File: config.mk
export PLATFORM = ihp-sg13g2
export DESIGN_NAME = serial_add_controller_flat
export DESIGN_NICKNAME = d
export VERILOG_FILES = /design/src/rtl/serial_add_controller_if.sv /design/src/rtl/serial_add_controller.sv /design/src/flat_wrapper.sv
export SDC_FILE = /design/constraint.sdc
export NUM_CORES = 1
export LEC_CHECK = 0
export ABC_AREA = 1
export BUFFER_PORTS_ARGS = -buffer_cell sg13g2_buf_2
export CORE_MARGIN = 25
export CORE_UTILIZATION = 40
export DETAILED_ROUTE_END_ITERATION = 7
export SLEW_MARGIN = 20
export SYNTH_ARGS = -nofsm -noshare
export SYNTH_HDL_FRONTEND = slang
export SYNTH_SLANG_ARGS = --single-unit
File: constraint.sdc
create_clock -name clk -period 1.1 [get_ports clk]
set_input_delay 0.055 -clock clk [delete_from_list [all_inputs] [get_ports clk]]
set_output_delay 0.055 -clock clk [all_outputs]
set_load 0.005 [all_outputs]
File: src/rtl/serial_add_controller_if.sv
// Operand/result handshake bundle for serial_add_controller.
// SERIAL_ADD_SUB_EN adds the 'sub' operation select.
interface serial_add_controller_if #(parameter int WIDTH = 8);
  logic             in_valid;
  logic             in_ready;
  logic [WIDTH-1:0] lhs;
  logic [WIDTH-1:0] rhs;
`ifdef SERIAL_ADD_SUB_EN
  logic             sub;
`endif
  logic             out_valid;
  logic             out_ready;
  logic [WIDTH-1:0] sum;
  logic             carry;
  logic             busy;

  modport slave (
    input  in_valid, lhs, rhs, out_ready,
`ifdef SERIAL_ADD_SUB_EN
    input  sub,
`endif
    output in_ready, out_valid, sum, carry, busy
  );

  modport master (
    output in_valid, lhs, rhs, out_ready,
`ifdef SERIAL_ADD_SUB_EN
    output sub,
`endif
    input  in_ready, out_valid, sum, carry, busy
  );
endinterface

File: src/rtl/serial_add_controller.sv
// Bit-serial adder: one full-adder slice (two half adders + OR) run over WIDTH cycles, LSB first.
// Define SERIAL_ADD_SUB_EN to add a 'sub' input selecting lhs-rhs.
module one_bit_half_adder (
  input  logic a,
  input  logic b,
  output logic s,
  output logic c
);
  assign s = a ^ b;
  assign c = a & b;
endmodule

module serial_add_controller #(
  parameter int WIDTH = 8
) (
  input  logic                    clk,
  input  logic                    rst_n,
  serial_add_controller_if.slave  bus
);
  localparam int CW = (WIDTH > 1) ? $clog2(WIDTH) : 1;

  typedef enum logic [1:0] {S_IDLE, S_RUN, S_DONE} state_t;

  state_t           state_q, state_d;
  logic [WIDTH-1:0] lhs_sh_q, lhs_sh_d;
  logic [WIDTH-1:0] rhs_sh_q, rhs_sh_d;
  logic [WIDTH-1:0] acc_q, acc_d;
  logic [WIDTH-1:0] sum_q, sum_d;
  logic             carry_q, carry_d;
  logic             cout_q, cout_d;
  logic [CW-1:0]    cnt_q, cnt_d;

  logic accept, last, rhs_bit, s0, c0, sum_bit, c1, carry_next, carry_init;
  logic [WIDTH-1:0] acc_shift;

`ifdef SERIAL_ADD_SUB_EN
  logic sub_q, sub_d;
  assign rhs_bit    = rhs_sh_q[0] ^ sub_q;
  assign carry_init = bus.sub;
`else
  assign rhs_bit    = rhs_sh_q[0];
  assign carry_init = 1'b0;
`endif

  one_bit_half_adder u_ha0 (.a(lhs_sh_q[0]), .b(rhs_bit), .s(s0),      .c(c0));
  one_bit_half_adder u_ha1 (.a(s0),          .b(carry_q), .s(sum_bit), .c(c1));
  assign carry_next = c0 | c1;

  assign accept    = (state_q == S_IDLE) && bus.in_valid;
  assign last      = (cnt_q == CW'(WIDTH - 1));
  // New sum bit enters at the MSB; the concat keeps WIDTH=1 legal.
  assign acc_shift = {sum_bit, acc_q} >> 1;

  // State register
  always_ff @(posedge clk or negedge rst_n) begin
    if (!rst_n) state_q <= S_IDLE;
    else        state_q <= state_d;
  end

  // Next-state logic
  always_comb begin
    state_d = state_q;
    case (state_q)
      S_IDLE:  if (bus.in_valid) state_d = S_RUN;
      S_RUN:   if (last)         state_d = S_DONE;
      S_DONE:  if (bus.out_ready) state_d = S_IDLE;
      default: state_d = S_IDLE;
    endcase
  end

  // Output logic
  always_comb begin
    bus.in_ready  = 1'b0;
    bus.busy      = 1'b0;
    bus.out_valid = 1'b0;
    case (state_q)
      S_IDLE:  bus.in_ready  = 1'b1;
      S_RUN:   bus.busy      = 1'b1;
      S_DONE:  bus.out_valid = 1'b1;
      default: ;
    endcase
  end
  assign bus.sum   = sum_q;
  assign bus.carry = cout_q;

  // Datapath: sum_q/cout_q are only written on RUN->DONE so partial sums never show.
  always_comb begin
    lhs_sh_d = lhs_sh_q;
    rhs_sh_d = rhs_sh_q;
    acc_d    = acc_q;
    sum_d    = sum_q;
    carry_d  = carry_q;
    cout_d   = cout_q;
    cnt_d    = cnt_q;
`ifdef SERIAL_ADD_SUB_EN
    sub_d    = sub_q;
`endif
    if (accept) begin
      lhs_sh_d = bus.lhs;
      rhs_sh_d = bus.rhs;
      carry_d  = carry_init;
      cnt_d    = '0;
`ifdef SERIAL_ADD_SUB_EN
      sub_d    = bus.sub;
`endif
    end else if (state_q == S_RUN) begin
      lhs_sh_d = lhs_sh_q >> 1;
      rhs_sh_d = rhs_sh_q >> 1;
      acc_d    = acc_shift;
      carry_d  = carry_next;
      cnt_d    = cnt_q + CW'(1);
      if (last) begin
        sum_d  = acc_shift;
        cout_d = carry_next;
      end
    end
  end

  always_ff @(posedge clk or negedge rst_n) begin
    if (!rst_n) begin
      lhs_sh_q <= '0;
      rhs_sh_q <= '0;
      acc_q    <= '0;
      sum_q    <= '0;
      carry_q  <= 1'b0;
      cout_q   <= 1'b0;
      cnt_q    <= '0;
`ifdef SERIAL_ADD_SUB_EN
      sub_q    <= 1'b0;
`endif
    end else begin
      lhs_sh_q <= lhs_sh_d;
      rhs_sh_q <= rhs_sh_d;
      acc_q    <= acc_d;
      sum_q    <= sum_d;
      carry_q  <= carry_d;
      cout_q   <= cout_d;
      cnt_q    <= cnt_d;
`ifdef SERIAL_ADD_SUB_EN
      sub_q    <= sub_d;
`endif
    end
  end
endmodule

File: src/flat_wrapper.sv
// flat-port wrapper written by rule: the top's interface ports become plain ports
module serial_add_controller_flat 
#(
  parameter int WIDTH = 8
)
  (clk, rst_n, bus_in_valid, bus_lhs, bus_rhs, bus_out_ready, bus_in_ready, bus_out_valid, bus_sum, bus_carry, bus_busy);
  serial_add_controller_if #(.WIDTH(WIDTH)) bus_i ();
  input  logic clk;
  input  logic rst_n;
  input wire logic [$bits(bus_i.in_valid)-1:0] bus_in_valid;
  input wire logic [$bits(bus_i.lhs)-1:0] bus_lhs;
  input wire logic [$bits(bus_i.rhs)-1:0] bus_rhs;
  input wire logic [$bits(bus_i.out_ready)-1:0] bus_out_ready;
  output wire logic [$bits(bus_i.in_ready)-1:0] bus_in_ready;
  output wire logic [$bits(bus_i.out_valid)-1:0] bus_out_valid;
  output wire logic [$bits(bus_i.sum)-1:0] bus_sum;
  output wire logic [$bits(bus_i.carry)-1:0] bus_carry;
  output wire logic [$bits(bus_i.busy)-1:0] bus_busy;
  assign bus_i.in_valid = bus_in_valid;
  assign bus_i.lhs = bus_lhs;
  assign bus_i.rhs = bus_rhs;
  assign bus_i.out_ready = bus_out_ready;
  assign bus_in_ready = bus_i.in_ready;
  assign bus_out_valid = bus_i.out_valid;
  assign bus_sum = bus_i.sum;
  assign bus_carry = bus_i.carry;
  assign bus_busy = bus_i.busy;
  serial_add_controller #(.WIDTH(WIDTH)) u_core (.clk(clk), .rst_n(rst_n), .bus(bus_i));
endmodule
==> results of run 1 <==
## layout by cell type (no fill, tap or decap)
master	netlist	routed
dfrbpq_1	38	38
dlygate4sd3_1	0	2
nand3_1	16	16
nand2_2	1	1
nand2_1	62	62
inv_2	1	1
a22oi_1	2	2
o21ai_1	13	13
buf_2	0	34
buf_1	2	14
nor2_1	13	13
nand2b_1	1	1
nor3_1	2	2
a21oi_1	8	8
nor3_2	1	1
nor2_2	2	2
buf_4	2	9
inv_1	18	20
## per-stage QoR
stage	cell area [sq um]	total power [uW]	worst slack, ns	instances
2_1_floorplan	3035	3840	0.2785	184
3_3_place_gp	3353	4229	0.1801	226
3_5_place_dp	3353	4262	0.1588	226
4_1_cts	3527	4888	0.03287	239
5_1_grt	3529	5174	0.001882	239
6_report	3529	4839	0.1017	239
## worst reg2reg max path: stages, from the launching register on
cell and delay, ns:
dfrbpq_1 0.22, inv_2 0.05, nand2_2 0.05, inv_1 0.11, nor2_2 0.10, buf_1 0.11
inv_1 0.07, a21oi_1 0.10
## sequential cells by signal, summed over array words and instances (netlist names)
signal / count
u_core.bus.sum: 8
u_core.lhs_sh_q: 8
u_core.rhs_sh_q: 8
u_core.acc_q: 7
u_core.cnt_q: 3
u_core.state_q: 2
u_core.bus.carry: 1
u_core.carry_q: 1
## cell families after synthesis
family          count (synthesis)
buf+inv                        25
compound gates                 23
simple gates                   98
flops                          38
## power groups by stage
stage	Clock (uW)	Sequential [uW]	Combinational (uW)
6_report	612	2990	1240
5_1_grt	693	3030	1450
4_1_cts	629	2990	1270
3_5_place_dp	0	3010	1250
3_3_place_gp	0	3000	1230
2_1_floorplan	0	2960	877
## metal layers
layer   global-route usage  share of wire
Metal5                   0              0
Metal2              0.1048           0.57
Metal4                   0         0.0080
Metal3             0.06286           0.43
## worst max-delay path by stage
stage	start	end	slack [ns]	depth (start not counted)
2_1_floorplan	u_core.state_q[1]	u_core.lhs_sh_q[7]	0.28	7
3_3_place_gp	u_core.state_q[1]	u_core.lhs_sh_q[6]	0.18	7
3_5_place_dp	u_core.state_q[0]	u_core.lhs_sh_q[3]	0.16	5
4_1_cts	u_core.state_q[0]	bus_busy	0.03	4
5_1_grt	u_core.state_q[0]	bus_busy	0.002	4
6_report	u_core.state_q[0]	bus_busy	0.10	4
## cell type report
class | instances | area, sq um
clock buffers | 9 | 130.6
clock inverters | 2 | 10.89
fillers | 444 | 3656
inverters | 19 | 105.2
multi-input cells | 121 | 978.0
flip-flops and latches | 38 | 1862
repair buffers | 50 | 442.7
## timing repair
item	CTS	global route
gates resized for setup	0	1
setup endpoints to repair	0	1
hold buffers	2	0
hold endpoints to repair	2	0
==> results.cfg, run 1 <==
[critical_path]
worstPathRequired_ns = 1.04
cp_common_cell = buf_2
worstSetupPathType = reg -> out
r2r-end = u_core.cnt_q[0]
start_kind = flip-flop
path_cells = nand2_2 -> inv_1 -> buf_2 -> buf_2
endpoint_kind = output pin
slowest_delay_ns = 0.23
crit_fanout = 8
reg2regPathDepth = 7
critPathArrivalTime_ns = 0.94
path_delay_family = buffers and inverters
path_buf_inv = 3
r2r_slack_ns = 0.15
rr_startpoint = u_core.state_q[1]
critPathSlowestCell = dfrbpq_1

[clock_network]
clockBufferDepth = 2
cts.sinks = 38
ctsHtreeMaxLevel = 3
clkLatencyLatePin_ns = 0.23
cts_tree = built
path_clk_slew_ns = 0.04
cts_root_buf = buf_4
cts_buffers = 9
cts_setup_buffers = 0

[min_path]
min_from = bus_rhs[4]
whs_endpoint = u_core.rhs_sh_q[4]
min_path_cells = 3
hold_class = in -> reg

[synth]
synth.area.mux_share = 0
synth.largest_area_cell = dfrbpq_1
yosysWarnings = 1
synth-xor-area-share = 0
syn_nets = 204
synth_top_area_share = 0.6133
synth_seq_cells = 38
synth_comb_area_leader = simple AND/OR/NAND/NOR gates
synth_area_sq_um = 3035
synth_compound_area_frac = 0.06991
synth_ff_type = dfrbpq_1
avgSynthCellArea_sq_um = 16.50
postSynthCellCount = 184
yosys.area_share.simple = 0.2522
yosysMostFrequentCell = nand2_1
synth.distinct_cells = 17
seq_area_frac_synth = 0.6133
synthTopCellsByCount = nand2_1, dfrbpq_1, inv_1
synth_area_leaders = dfrbpq_1, nand2_1, nand3_1, o21ai_1, inv_1

[grt]
gr-usage-all-layers = 0.04075
first_global_vias = 1387
grt_antenna_before_repair = 0
grt_pass1_wl_mm = 8.416
grt_max_degree = 9
grt_overflow = 0

[layout]
final_core_util = 0.4912
drive_gt1_frac = 0.2008
nets = 259
syn_to_final_growth_pct = 16.26
diodes = 0

[timing]
fin_tns_setup_ns = 0
min_period_ns = 0.9983
hold_viol = 0
fin_crit_sh = 0.9075
whs_ns = 0.02060
tightest_slew_ns = 0.2504
fmax_mhz = 1002
rsz0062_at_grt = false
skew_ns = 0.005897
setup_viol = 0
relSlewSlack = 0.9001
fanout_violations = 0
slew_violations = 0

[power_and_ir_drop]
power_switching_uw = 1247
power_density_nw_per_um2 = 1371
ir_worst_vdd_mv = 9.002
netSwitchingFraction = 0.2578
p_int_uw = 3591
p_leak_uw = 0.2407
sequentialPowerShare = 0.617
clockPowerShare = 0.126
p_comb_frac = 0.256

[drt]
dr_wl_metal4_um = 42
ant_nets = 0
drt_iter0_drc = 37
drc_errors = 0
dr_wl_metal3_mm = 2.240
drt_pass1_iterations = 4
vias = 1241
wl_per_cell_um = 21.97
wl_metal2_mm = 2.968
finalWirelength_mm = 5.251
via_per_inst = 5.192

[die]
rows = 22
dieArea_sq_um = 18800
ioPinCount = 32
coreArea_sq_um = 7185
die_w_um = 137.1
dieHeight_um = 137.1
start_util = 0.4225
taps = 0

[placed_design]
place_congestion = 0.4640
place_hpwl_mm = 4.090
port_buffers = 31

[job]
maxCapViolCount = 0

[status]
status = complete, no violations
Note: power is estimated with default switching activity, not from simulation.
==> inputs of run 2 (changes only) <==
SYNTH_HIERARCHICAL = 1   (was default)
==> run 2 against run 1 <==
Maximum frequency grew 1.6%. Largest power group unchanged. Sequential cell count did not move. Die area increased by 6.5%. Core utilization grew 0.11 points. Worst hold slack got worse by 0.0083 ns. Non-clock buffer count increased by 9. Critical endpoint unchanged. Global-route usage rose by 0.16 points. Clock power is 0.7% lower. Largest cell class unchanged.
==> results.cfg, run 2 <==
[status]
status = complete, no violations

[timing]
fanout_violations = 0
fmax_mhz = 1018
tightest_slew_ns = 0.2660
fin_crit_sh = 0.8931
relSlewSlack = 0.8939
slew_violations = 0
setup_viol = 0
skew_ns = 0.006002
fin_tns_setup_ns = 0
min_period_ns = 0.9824
hold_viol = 0
rsz0062_at_grt = false
whs_ns = 0.01235

[drt]
drt_pass1_iterations = 4
ant_nets = 0
drc_errors = 0
drt_iter0_drc = 79
via_per_inst = 5.394
vias = 1532
finalWirelength_mm = 5.702
wl_per_cell_um = 20.08

[power_and_ir_drop]
ir_worst_vdd_mv = 17.76
netSwitchingFraction = 0.2589
power_density_nw_per_um2 = 1252
p_comb_frac = 0.270
sequentialPowerShare = 0.605
clockPowerShare = 0.125
power_switching_uw = 1258
p_leak_uw = 0.2638
p_int_uw = 3603
power_uw = 4862

[critical_path]
r2r-end = u_core/bus.sum[6]
crit_fanout = 6
start_kind = flip-flop
worstSetupPathType = reg -> out
worstPathRequired_ns = 1.04
critPathArrivalTime_ns = 0.93
endpoint_kind = output pin
crit_end = bus_busy
crit_start = u_core/state_q[0]
r2r_slack_ns = 0.16
reg2regPathDepth = 6
rr_startpoint = u_core/cnt_q[0]

[grt]
grt_antenna_before_repair = 0
grt_overflow = 0
first_global_vias = 1635
grt_max_degree = 9
grt_pass1_wl_mm = 9.345
gr-usage-all-layers = 0.04231

[synth]
synth_top_area_share = 0.5555
synth_ff_type = dfrbpq_1
postSynthCellCount = 226
synth_compound_area_frac = 0.03519
seq_area_frac_synth = 0.5555
yosysWarnings = 6
synth.largest_area_cell = dfrbpq_1
yosys.area_share.simple = 0.3205
synth-xor-area-share = 0.01299
synth_comb_area_leader = simple AND/OR/NAND/NOR gates
synthTopCellsByCount = nand2_1, dfrbpq_1, nand3_1
syn_nets = 246
synth.area.mux_share = 0.005414
synth_seq_cells = 38
synth.distinct_cells = 19
avgSynthCellArea_sq_um = 14.83
synth_area_leaders = dfrbpq_1, nand2_1, nand3_1, inv_1, o21ai_1
synth_area_sq_um = 3351
yosysMostFrequentCell = nand2_1

[clock_network]
clkLatencyLatePin_ns = 0.22
clockBufferDepth = 2
cts_root_buf = buf_4
cts_buffers = 9
ctsHtreeMaxLevel = 3
cts.sinks = 38
cts_tree = built
path_clk_slew_ns = 0.04

[die]
die_w_um = 141.5
dieHeight_um = 141.5
coreArea_sq_um = 7887
start_util = 0.4249
taps = 0
dieArea_sq_um = 20030
ioPinCount = 32
rows = 23

[layout]
layout_commonest_cell = nand2_1
final_area_sq_um = 3883
syn_to_final_growth_pct = 15.86
final_cells = 284
fillCellCount = 482
nets = 304
final_cell_mix = nand2_1, dfrbpq_1, buf_2, nand3_1, inv_1
drive_gt1_frac = 0.1620
diodes = 0

[placed_design]
port_buffers = 31
place_congestion = 0.4802
dp.cells = 272
place_hpwl_mm = 4.440
place_area_sq_um = 3721

[min_path]
hold_class = in -> reg

[job]
maxCapViolCount = 0
==> run 2: cell types whose count changed in the layout (fill, tap and decap cells not counted), moves of 2 or more <==
cell     previous run  this run
nand2_1            62        92
nand3_1            16        33
nor2_1             13         3
buf_1              14        23
a21oi_1             8         2
nor2b_1             0         5
inv_1              20        24
a22oi_1             2         0
nor3_1              2         0
o21ai_1            13        11
xor2_1              0         2
==> run 2: area by class of cell <==
type	count	area, sq um	share of cell area
timing repair buffer	59	506.2	0.1304
inverter	22	119.8	0.03084
multi-input combinational	154	1254	0.3229
clock buffer	9	130.6	0.03364
sequential	38	1862	0.4794
clock inverter	2	10.89	0.002804
==> run 2: stage by stage <==
| stage | util | worst slack [ns] |
|---|---|---|
| floorplan | - | 0.3111 |
| global placement | 0.4718 | 0.1764 |
| detailed placement | 0.4718 | 0.1748 |
| CTS | 0.4918 | 0.07677 |
| global route | 0.4923 | 0.001874 |
| finish | 0.4923 | 0.1176 |
==> run 2: cells by family (layout without fill, tap and decap cells) <==
group	after synthesis	in the layout
AND/OR/NAND/NOR	137	137
flip-flops	38	38
buffers and inverters	34	92
AO/OA/AOI/OAI	13	13
XOR/XNOR	3	3
multiplexers	1	1
==> run 2: what timing repair did <==
| action | in CTS | in global routing |
|---|---|---|
| hold endpoints to repair | 1 | 0 |
| endpoints found under the setup margin | 0 | 1 |
| setup buffers | 0 | 0 |
| gates resized for setup | 0 | 2 |
| hold buffers | 1 | 0 |
==> run 2: worst min path at each step <==
stage	cells after the start	startpoint	end
floorplan	0	rst_n	u_core/acc_q[1]
global route	3	bus_rhs[7]	u_core/rhs_sh_q[7]
finish	3	bus_rhs[7]	u_core/rhs_sh_q[7]
global placement	3	bus_lhs[7]	u_core/lhs_sh_q[7]
CTS	3	bus_rhs[7]	u_core/rhs_sh_q[7]
detailed placement	3	bus_lhs[7]	u_core/lhs_sh_q[7]
==> run 2: power by group through the flow <==
stage | registers, uW | clock network (uW) | logic [uW]
after global routing | 2990 | 671 | 1520
after detailed placement | 2960 | 0 | 1320
after global placement | 2950 | 0 | 1300
after CTS | 2940 | 622 | 1330
final | 2940 | 608 | 1310
after floorplan | 2900 | 0 | 917
==> run 2: layer usage <==
metal,part of all wire,up-vias,wire [um],track usage
Metal1,-,847,-,-
Metal2,0.55,663,3108,0.1067
Metal3,0.44,22,2527,0.06709
Metal4,0.012,0,67,0
Metal5,0,-,0,0
==> run 2: critical path, stage by stage (launching register included) <==
cell and delay (ns):
dfrbpq_1 0.23, inv_1 0.05, nor2_1 0.07, buf_1 0.14, buf_1 0.13, buf_2 0.09
==> inputs of run 3 (changes only) <==
CORE_UTILIZATION = 49   (was 40)
PLACE_DENSITY = 0.72   (was default)
==> run 3 against run 2 <==
Register-to-register slack barely moved. Total power fell by 0.78%. Combinational power barely moved. Sequential share of layout area rose by 0.25 points. Via count fell by 2.3%. Non-clock buffer count fell by 2. Cell area fell by 0.51%. Final cell count fell by 0.70%. Sequential power barely moved. Core utilization rose by 10 points. Largest cell class unchanged. Largest power group unchanged. Highest routed layer unchanged.
==> results.cfg, run 3 (synthesis gave the netlist of run 2 again) <==
[critical_path]
start_kind = flip-flop
slowest_delay_ns = 0.22
path_buf_inv = 3
worstPathRequired_ns = 1.04
endpoint_kind = output pin
cp_common_cell = buf_1
cp.depth = 4
r2r-end = u_core/rhs_sh_q[2]
r2r_slack_ns = 0.16
crit_end = bus_out_valid
path_cells = buf_1 -> buf_1 -> nor2_1 -> buf_2
critPathSlowestCell = dfrbpq_1
rr_startpoint = u_core/state_q[0]
crit_fanout = 8
path_delay_family = buffers and inverters
critPathArrivalTime_ns = 0.95
crit_start = u_core/state_q[0]
reg2regPathDepth = 6
worstSetupPathType = reg -> out

[clock_network]
clockBufferDepth = 2
cts_tree = built
path_clk_slew_ns = 0.04
cts_root_buf = buf_4
cts_buffers = 9
post_cts_resized = 0
ctsHtreeMaxLevel = 3
cts.sinks = 38
clkLatencyLatePin_ns = 0.22

[die]
taps = 0
dieHeight_um = 132.7
dieArea_sq_um = 17610
die_w_um = 132.7
ioPinCount = 32
rows = 21
coreArea_sq_um = 6516
start_util = 0.5143

[drt]
dr_wl_metal3_mm = 2.485
wl_metal2_mm = 2.969
finalWirelength_mm = 5.534
vias = 1496
top_layer = Metal4
drt_pass1_iterations = 4
via_per_inst = 5.305
dr_wl_metal4_um = 78
drt_iter0_drc = 50
drc_errors = 0
wl_per_cell_um = 19.62
ant_nets = 0

[layout]
diodes = 0
final_cells = 282
final_cell_mix = nand2_1, dfrbpq_1, buf_2, nand3_1, inv_1
final_core_util = 0.5929
syn_to_final_growth_pct = 15.27
nets = 302
drive_gt1_frac = 0.1631
layout_commonest_cell = nand2_1

[timing]
tightest_slew_ns = 0.2581
fin_crit_sh = 0.9144
hold_viol = 0
fmax_mhz = 994.1
fanout_violations = 0
setup_viol = 0
slew_violations = 0
skew_ns = 0.002865
relSlewSlack = 0.8971
fin_tns_setup_ns = 0
min_period_ns = 1.006
rsz0062_at_grt = false

[power_and_ir_drop]
ir_worst_vdd_mv = 8.965
p_leak_uw = 0.1808
power_density_nw_per_um2 = 1249

[placed_design]
dp.cells = 270
port_buffers = 31
place_hpwl_mm = 4.384
place_congestion = 0.4803

[grt]
grt_antenna_before_repair = 0
first_global_vias = 1569
grt_pass1_wl_mm = 9.021
grt_max_degree = 9
grt_overflow = 0
gr-usage-all-layers = 0.04588

[status]
status = complete, no violations

[job]
maxCapViolCount = 0

[min_path]
min_path_cells = 3
hold_class = in -> reg
[run 3: cell types whose count changed in the layout (fill, tap and decap cells not counted), sizes merged]
cell  change
buf       -2
[run 3: stage by stage]
step / instance area [sq um] / hold WS, ns / worst slack, ns / power (uW)
after global placement: 3705 / 0.2311 / 0.1628 / 4241
final: 3863 / 0.01401 / 0.09411 / 4823
after CTS: 3863 / 0.004207 / 0.08778 / 4880
after floorplan: 3351 / 0.1520 / 0.3111 / 3822
after global routing: 3863 / 0.01217 / 0.002530 / 5147
after detailed placement: 3705 / 0.2324 / 0.1588 / 4268
[run 3: layout make-up]
| cell class | instances | area (sq um) |
|---|---|---|
| Fill cell | 373 | 2653 |
| Sequential cell | 38 | 1862 |
| Multi-Input combinational cell | 154 | 1254 |
| Timing Repair Buffer | 57 | 486.3 |
| Clock buffer | 9 | 130.6 |
| Inverter | 22 | 119.8 |
| Clock inverter | 2 | 10.89 |
[run 3: worst register-to-register path, stage by stage, from the launching register on]
cell	delay (ns)
dfrbpq_1	0.21
nor2_2	0.18
nand2_2	0.12
buf_1	0.17
nand2_1	0.06
nand2_1	0.06
nand2_1	0.04
[run 3: how the worst min path moves through the flow]
stage	from	endpoint
finish	bus_rhs[7]	u_core/rhs_sh_q[7]
global route	bus_rhs[7]	u_core/rhs_sh_q[7]
CTS	bus_rhs[7]	u_core/rhs_sh_q[7]
detailed placement	bus_lhs[7]	u_core/lhs_sh_q[7]
global placement	bus_lhs[7]	u_core/lhs_sh_q[7]
floorplan	rst_n	u_core/acc_q[1]
[run 3: timing repair]
| action | CTS | global route |
|---|---|---|
| setup buffers | 0 | 0 |
| hold buffers | 1 | 0 |
| endpoints found under the hold margin | 1 | 0 |
[run 3: layer usage]
metal   GRT usage  vias to the layer above
Metal5          0                        -
Metal4          0                        0
Metal3    0.07632                       17
Metal2     0.1110                      631
Metal1          -                      848
[run 3: power breakdown]
part           switching, uW  total, uW  internal (uW)
clock network            292        596            304
registers                212       2930           2720
logic                    733       1300            563
